**config.mk**
```make
export PLATFORM = ihp-sg13g2
export DESIGN_NAME = result_display
export DESIGN_NICKNAME = d
export VERILOG_FILES = /design/src/rtl/display_pkg.sv /design/src/rtl/bcd_seg_decode.sv /design/src/rtl/result_display.sv
export SDC_FILE = /design/constraint.sdc
export NUM_CORES = 1
export LEC_CHECK = 0
export BUFFER_PORTS_ARGS = -buffer_cell sg13g2_buf_1
export CAP_MARGIN = 20
export CORE_MARGIN = 18
export CORE_UTILIZATION = 61
export CTS_CLUSTER_SIZE = 4
export DETAILED_ROUTE_END_ITERATION = 7
export PLACE_DENSITY_LB_ADDON = 0.1
export SLEW_MARGIN = 20
export SYNTH_ARGS = -nofsm -noshare
export SYNTH_HDL_FRONTEND = slang
export SYNTH_SLANG_ARGS = --single-unit
```
**constraint.sdc**
```tcl
create_clock -name clk -period 1.47 [get_ports clk]
set_input_delay 0 -clock clk [delete_from_list [all_inputs] [get_ports clk]]
set_output_delay 0 -clock clk [all_outputs]
set_load 0.02 [all_outputs]
```
**src/rtl/display_pkg.sv**
```systemverilog
// Shared seven-segment codes (active-low {g,f,e,d,c,b,a}) and the scan digit index.
package display_pkg;
   localparam logic [6:0] SEG_0     = 7'b1000000;
   localparam logic [6:0] SEG_1     = 7'b1111001;
   localparam logic [6:0] SEG_2     = 7'b0100100;
   localparam logic [6:0] SEG_3     = 7'b0110000;
   localparam logic [6:0] SEG_4     = 7'b0011001;
   localparam logic [6:0] SEG_5     = 7'b0010010;
   localparam logic [6:0] SEG_6     = 7'b0000010;
   localparam logic [6:0] SEG_7     = 7'b1111000;
   localparam logic [6:0] SEG_8     = 7'b0000000;
   localparam logic [6:0] SEG_9     = 7'b0010000;
   localparam logic [6:0] SEG_MINUS = 7'b0111111;
   localparam logic [6:0] SEG_BLANK = 7'b1111111;

   typedef enum logic [1:0] {DIG0, DIG1, DIG2, DIG3} dig_e;
endpackage

```
**src/rtl/bcd_seg_decode.sv**
```systemverilog
// Combinational decimal digit to active-low seven-segment pattern; out-of-range shows blank.
module bcd_seg_decode
   import display_pkg::*;
(
   input  logic [3:0] digit,
   output logic [6:0] seg
);
   always_comb begin
      case (digit)
         4'd0:    seg = SEG_0;
         4'd1:    seg = SEG_1;
         4'd2:    seg = SEG_2;
         4'd3:    seg = SEG_3;
         4'd4:    seg = SEG_4;
         4'd5:    seg = SEG_5;
         4'd6:    seg = SEG_6;
         4'd7:    seg = SEG_7;
         4'd8:    seg = SEG_8;
         4'd9:    seg = SEG_9;
         default: seg = SEG_BLANK;
      endcase
   end
endmodule

```
**src/rtl/result_display.sv**
```systemverilog
// Captures a sign-magnitude result and scans it onto a 4-digit common-anode display
// with a blanked lead-in at each digit slot; also drives zero LED and sticky format error.
module result_display
   import display_pkg::*;
#(
   parameter int unsigned REFRESH_DIV  = 50000,
   parameter int unsigned BLANK_CYCLES = 500
) (
   input  logic       clk,
   input  logic       rst_n,
   input  logic       load,
   input  logic [4:0] result_in,
   input  logic       zeroflag_in,
   output logic [6:0] seg,
   output logic [3:0] an,
   output logic       zero_led,
   output logic       fmt_err
);
   localparam int CW = (REFRESH_DIV > 1) ? $clog2(REFRESH_DIV) : 1;

   logic [4:0]    stored_q, stored_d;
   logic          zero_q, zero_d;
   logic          fmt_err_q, fmt_err_d;
   logic [CW-1:0] cnt_q, cnt_d;
   dig_e          d_q, d_d;
   logic [3:0]    an_q, an_d;
   logic [6:0]    seg_q, seg_d;

   logic [3:0] mag, ones, dig_val;
   logic       tens;
   logic [6:0] dec_seg, pat;

   always_comb begin
      mag     = stored_q[3:0];
      tens    = (mag >= 4'd10);
      ones    = tens ? (mag - 4'd10) : mag;
      dig_val = (d_q == DIG1) ? 4'd1 : ones;
   end

   bcd_seg_decode u_dec (.digit(dig_val), .seg(dec_seg));

   always_comb begin
      stored_d  = stored_q;
      zero_d    = zero_q;
      fmt_err_d = fmt_err_q;
      if (load) begin
         stored_d  = result_in;
         zero_d    = zeroflag_in;
         fmt_err_d = fmt_err_q | (zeroflag_in != (result_in[3:0] == 4'd0));
      end

      cnt_d = cnt_q + 1'b1;
      d_d   = d_q;
      if (cnt_q == CW'(REFRESH_DIV - 1)) begin
         cnt_d = '0;
         d_d   = dig_e'(d_q + 2'd1);
      end

      // Negative zero is shown without a minus sign.
      case (d_q)
         DIG0:    pat = dec_seg;
         DIG1:    pat = tens ? dec_seg : SEG_BLANK;
         DIG2:    pat = (stored_q[4] && (mag != 4'd0)) ? SEG_MINUS : SEG_BLANK;
         default: pat = SEG_BLANK;
      endcase

      if (cnt_q < CW'(BLANK_CYCLES)) begin
         an_d  = 4'b1111;
         seg_d = SEG_BLANK;
      end else begin
         an_d  = ~(4'b0001 << d_q);
         seg_d = pat;
      end
   end

   always_ff @(posedge clk or negedge rst_n) begin
      if (!rst_n) begin
         stored_q  <= '0;
         zero_q    <= 1'b0;
         fmt_err_q <= 1'b0;
         cnt_q     <= '0;
         d_q       <= DIG0;
         an_q      <= 4'b1111;
         seg_q     <= SEG_BLANK;
      end else begin
         stored_q  <= stored_d;
         zero_q    <= zero_d;
         fmt_err_q <= fmt_err_d;
         cnt_q     <= cnt_d;
         d_q       <= d_d;
         an_q      <= an_d;
         seg_q     <= seg_d;
      end
   end

   assign seg      = seg_q;
   assign an       = an_q;
   assign zero_led = zero_q;
   assign fmt_err  = fmt_err_q;
endmodule

```
==> impl_results.md, run 1 <==
- Final nets: 218
- Synth Area per Inst: 18.4 µm²
- Detailed Route Iter0 Violations: 55
- Critical Path End Type: flop
- Clk root buf: buf_4
- Worst path required time: 1570 ps
- CTS tree: built
- Max Slew Vio Count: 0
- Final Wtd Congestion: 0.455
- Placed cell area: 3240 µm²
- Reg2Reg Depth: 4
- Seq/Total Area, Yosys: 57.5%
- Crit path max fanout: 5
- Die height: 107 µm
- Post-route cell area: 3510 µm²
- Core area: 4800 µm²
- Cell Pwr Density: 539 nW/µm²
- Initial core utilization: 63.9%
- Hold path cells: 2
- Residual DRC: 0
- Largest net degree at the start of global routing: 9
- Num CTS Buffers: 9
- Final hold violations: 0
- Ant. Diodes: 0
- Row count: 18
- # Taps: 0
- Final TNS setup: 0 ps
- Kind of critical path: flop to flop
- Detailed Routing Iterations Pass 1: 4
- Synth cell types: 26
- Via count: 1266
- Synthesized flop and latch total: 36
- Synthesized net count: 176
- Post-CTS sizing: 0
- Die area: 11400 µm²
- Vias per inst: 6.00
- Highest Clock Rate: 873 MHz
- Final core occ: 73.0%
- Worst skew pair latency: 220 ps
- Max-cap violations: 0
- Setup bufs post-CTS: 0
- Leak pwr: 0.0991 µW
- FF-to-FF setup slack: 320 ps
- Area grow syn2layout: 14.3%
- Commonest cells after routing, fill and taps aside: 36 x dfrbpq_1, 31 x buf_1, 22 x inv_1
- Wire per inst: 21.7 µm
- I/O pin cnt: 22
- Max-fanout violation count: 0
- Commonest non-fill, non-tap cell in the layout: dfrbpq_1
- H-tree lvl count: 3
- Mapped Area: 3070 µm²
- Vias in the first global route: 1264
- Hold Path Class: input pin to flop
- WL final: 4.58 mm
- Worst Tran Pin Value: 278 ps
- CP startpoint kind: flop
- Unrepaired setup endpoints after global routing: false
- Die W: 107 µm
- Crit path DAT: 1240 ps
- Yosys Warn Count: 1
- Synth top area cells: dfrbpq_1 58%, xnor2_1 7.1%, nor2_1 3.6%
- Clock transition at path regs: 40 ps
- Status: finished clean
- Area leader, netlist: dfrbpq_1
- CTS Sinks: 36
- GRT overflow: 0
- Clock skew: 5.60 ps
- Period utilisation layout: 77.9%
- Ys flop type: dfrbpq_1
- Setup violators final: 0
- Antenna violations before repair: 0
- Mapped Cells: 167
- Fin crit period: 1150 ps
- DRT antenna net count: 0
- Synth top area share: 57.5%
- First-pass GRT wire length: 7.65 mm
- Clock Path Buffers: 2
- Worst VDD drop: 3.01 mV
- Share of cells above drive strength 1: 5.69%
- IO buf count: 21
- DP HPWL: 3.34 mm
- Rel. slew slack: 88.9%
- GRT Resource Usage Total: 6.33%
power by group:
| part | internal, µW | total [µW] | switching [µW] |
|---|---|---|---|
| registers | 1320 | 1330 | 10.2 |
| clock network | 232 | 453 | 221 |
| logic | 52.6 | 106 | 53.1 |
synthesized netlist by cell type (2+ instances only):
master    number
dfrbpq_1      36
inv_1         18
nor2_1        15
xnor2_1       15
nand2_1       11
nor4_1         8
nor2b_1        7
buf_1          6
mux2_1         6
nor3_1         6
xor2_1         6
nand3_1        5
a21oi_1        4
nand4_1        4
o21ai_1        3
a221oi_1       2
a22oi_1        2
and3_1         2
nand2b_1       2
nor3_2         2
or2_1          2
worst max-delay path: stages, from the launching register on:
cell and delay (ps):
dfrbpq_1 230, nand4_1 290, nor3_2 200, and4_1 210, xor2_1 100
sequential cells by signal (all words and copies together) (netlist names):
register	flops
seg	7
fmt_err	1
an	4
zero_led	1
cnt_q	16
stored_q	5
d_q	2
final cells by class:
| class | instances | area, µm² |
|---|---|---|
| clock inverter | 4 | 21.8 |
| sequential | 36 | 1760 |
| inverter | 18 | 98.0 |
| multi-input combinational | 106 | 1150 |
| fill | 214 | 1300 |
| clock buffer | 9 | 131 |
| timing repair buffer | 38 | 339 |
final timing paths:
path,endpoint,start
min,stored_q[1],load
max in group asynchronous,seg[1],rst_n
min in group asynchronous,cnt_q[6],rst_n
max reg2reg,cnt_q[12],cnt_q[0]
min reg2reg,fmt_err,fmt_err
max,cnt_q[12],cnt_q[0]
what timing repair did:
action,in CTS,in global routing
hold buffers,7,0
hold endpoints to repair,8,0
setup endpoints to repair,0,0
stage by stage:
| step | setup WS [ps] | hold slack, ps | total power (µW) | instances |
|---|---|---|---|---|
| after detailed placement | 336 | 179 | 1440 | 191 |
| after floorplan | 498 | 95.6 | 1410 | 167 |
| after CTS | 322 | 63.0 | 1900 | 211 |
| final | 325 | 65.9 | 1890 | 211 |
| after global placement | 388 | 173 | 1430 | 191 |
| after global routing | 224 | 65.0 | 1950 | 211 |
layer usage:
| layer | wire length, µm | vias to the layer above | global-route usage [%] | share of wire [%] |
|---|---|---|---|---|
| Metal1 | - | 668 | - | - |
| Metal4 | 140 | 0 | 0.0864 | 3.1 |
| Metal3 | 1900 | 28 | 8.70 | 42 |
| Metal2 | 2540 | 570 | 17.7 | 55 |
| Metal5 | 0 | - | 0 | 0 |
cells by family after synthesis:
group           synth area share (%)
compound gates                  4.14
xor+xnor                        9.94
buf+inv                         4.91
flops                           57.5
mux                             3.55
simple gates                    19.9
Note: power is estimated with default switching activity, not from simulation.
==> run 2: changes to the inputs <==
Settings changed: ABC_AREA from default to 1, CORE_UTILIZATION 61 to 56.
Clock period 1.47 ns to 1.14 ns, I/O delays scaled along.
==> run 2 against run 1 <==
- clock-buffer cell count unchanged
- critical endpoint is now cnt_q[15]
- area after synthesis down 3.9%
- first-iteration DRC count up 75%
- highest routed layer unchanged
- utilization down 1.5 points
- clock skew down 3.3 ps
- via count up 0.71%
- worst setup slack worse by 320 ps
- die area up 3.1%
==> impl_results.md, run 2 <==
- Status: finished clean
- Max-cap violations: 0
- Period utilisation layout: 99.9%
- Register bank with the most flops: cnt_q
- Worst path required time: 1240 ps
- Hold path cells: 2
- CP startpoint kind: flop
- Worst VDD drop: 3.36 mV
- Die W: 109 µm
- Vias per inst: 5.52
- # Taps: 0
- WL final: 4.31 mm
- Hold Startpoint: load
- Die height: 109 µm
- Synth top cells by count: 37 x inv_1, 36 x dfrbpq_1, 17 x nand2_1
- Area grow syn2layout: 18.8%
- Synth top area share: 59.9%
- Synth Area per Inst: 16.6 µm²
- Highest Clock Rate: 878 MHz
- Seq/Total Area, Yosys: 59.9%
- Max reg flops: 16
- Share of cells above drive strength 1: 11.7%
- Setup violators final: 0
- Max Slew Vio Count: 0
- Filler instances: 242
- CTS Sinks: 36
- Row count: 18
- Vias in the first global route: 1290
- Critical Path End Type: flop
- FF-to-FF setup slack: 1 ps
- Finished Layout Cells: 231
- Detailed Route Iter0 Violations: 96
- DRT antenna net count: 0
- DP HPWL: 3.25 mm
- Unrepaired setup endpoints after global routing: true
- Worst Setup SP: cnt_q[6]
- Crit path DAT: 1240 ps
- Ys flop type: dfrbpq_1
- Synth top area cells: dfrbpq_1 60%, inv_1 6.8%, o21ai_1 4.6%
- Clock transition at path regs: 40 ps
- Final nets: 238
- Leak pwr: 0.103 µW
- Inst Count DP: 209
- Worst path most repeated cell: nand3_1
- Largest net degree at the start of global routing: 9
- Crit path max fanout: 3
- Clock skew: 2.33 ps
- Mapped Area: 2950 µm²
- First-pass GRT wire length: 7.21 mm
- Synth cell types: 21
- Worst r2r src: cnt_q[6]
- Antenna violations before repair: 0
- Clock Path Buffers: 2
- Crit path cell chain: nand3_1 -> nor2_2 -> nand4_1 -> nor3_2 -> nand3_1 -> nand2b_2 -> nor2b_2
- Core area: 4900 µm²
- Worst Path Buf+Inv: 0
- Residual DRC: 0
- Final Wtd Congestion: 0.492
- Slowest Stage Delay on Critical Path: 200 ps
- Die area: 11800 µm²
- Max-fanout violation count: 0
- Worst Tran Pin Value: 202 ps
- GRT busiest layer: Metal2
- Rel. slew slack: 91.9%
- Mapped Cells: 177
- Global Route Metal2 Usage: 14.3%
- Area leader, netlist: dfrbpq_1
- IO buf count: 21
- I/O pin cnt: 22
- GRT Resource Usage Total: 5.51%
- H-tree lvl count: 3
- Reg2Reg Depth: 7
- CP Depth: 7
- GR Util Metal3: 8.44%
- Final TNS setup: 0 ps
- Commonest non-fill, non-tap cell in the layout: inv_1
- GRT overflow: 0
- Via count: 1275
- Ant. Diodes: 0
- Clk root buf: buf_4
- Initial core utilization: 60.1%
- Metal4 Usage GRT: 0.0805%
- Hold Path Class: input pin to flop
- Synthesized net count: 186
- Setup ws final: 0.980 ps
- Kind of critical path: flop to flop
- Worst skew pair latency: 210 ps
- Crit-path leading delay family: simple AND/OR/NAND/NOR gates
- Wire per inst: 18.7 µm
- CTS tree: built
- Yosys Warn Count: 1
- Synthesized flop and latch total: 36
- Most frequent cell after synthesis: inv_1
- Num CTS Buffers: 9
- Fin crit period: 1140 ps
- Slowest-stage cell, CP: dfrbpq_2
- Commonest cells after routing, fill and taps aside: 40 x inv_1, 33 x buf_1, 31 x dfrbpq_1
- Detailed Routing Iterations Pass 1: 4
- Final hold violations: 0
- Post-Place Worst Slack: 16.4 ps
- Cell Pwr Density: 685 nW/µm²
-- run 2: cell types whose count changed in the layout (fill, tap and decap cells not counted), sizes merged, moves of 5 or more --
| cell | delta |
|---|---|
| inv | +19 |
| o21ai | +12 |
| xnor2 | -8 |
| a21oi | +7 |
| nand2 | +7 |
| buf | +5 |
| mux2 | -5 |
| nor4 | -5 |
| xor2 | -5 |
-- run 2: report_power, final --
group / switching (µW) / internal, µW / total [µW]
registers: 8.39 / 1710 / 1710
logic: 67.2 / 44.0 / 111
clock network: 273 / 299 / 572
total: 349 / 2050 / 2400
-- run 2: path summary, 6_finish.rpt --
path                        endpoint
hold / removal              zero_led
max in group asynchronous      an[1]
setup / recovery           cnt_q[15]
setup reg to reg           cnt_q[15]
hold reg to reg             cnt_q[0]
min in group asynchronous   cnt_q[6]
-- run 2: cell families after synthesis --
group | share of synthesized area (%)
and+or+nand+nor | 20.5
buffers and inverters | 7.08
DFF | 59.9
AOI/OAI and AO/OA | 8.00
xor gates and xnor gates | 3.94
muxes | 0.616
-- run 2: layout make-up --
type                            count  area, µm²  share of cell area [%]
Inverter                           37        203                    5.80
Clock buffer                        9        131                    3.73
Timing Repair Buffer               42        370                    10.6
Multi-Input combinational cell    103       1000                    28.7
Sequential cell                    36       1770                    50.6
Clock inverter                      4       21.8                   0.622
-- run 2: layer usage --
layer   wire, µm  vias up
Metal5         0        -
Metal4       142        0
Metal3      1890       37
Metal2      2290      535
Metal1         -      703
-- run 2: worst reg2reg max path, stage delays in order (launching register included) --
cell and delay [ps]:
dfrbpq_2 200, nand3_1 130, nor2_2 80, nand4_1 180, nor3_2 150, nand3_1 150, nand2b_2 50, nor2b_2 90
-- run 2: through the flow --
stage	area (µm²)	hold slack [ps]	total power, µW	util, %
final	3500	19.1	2400	71.5
after global routing	3500	27.8	2480	71.5
after CTS	3440	8.40	2410	70.2
after detailed placement	3190	176	1830	65.1
after global placement	3190	170	1820	65.1
after floorplan	2950	95.6	1790	-
-- run 2: repair_timing --
item	in CTS	in global routing
gates cloned	0	0
setup buffers	0	3
setup endpoints to repair	1	13
hold buffers	6	0
hold endpoints to repair	6	0
pin swaps	1	6
gates resized for setup	0	10
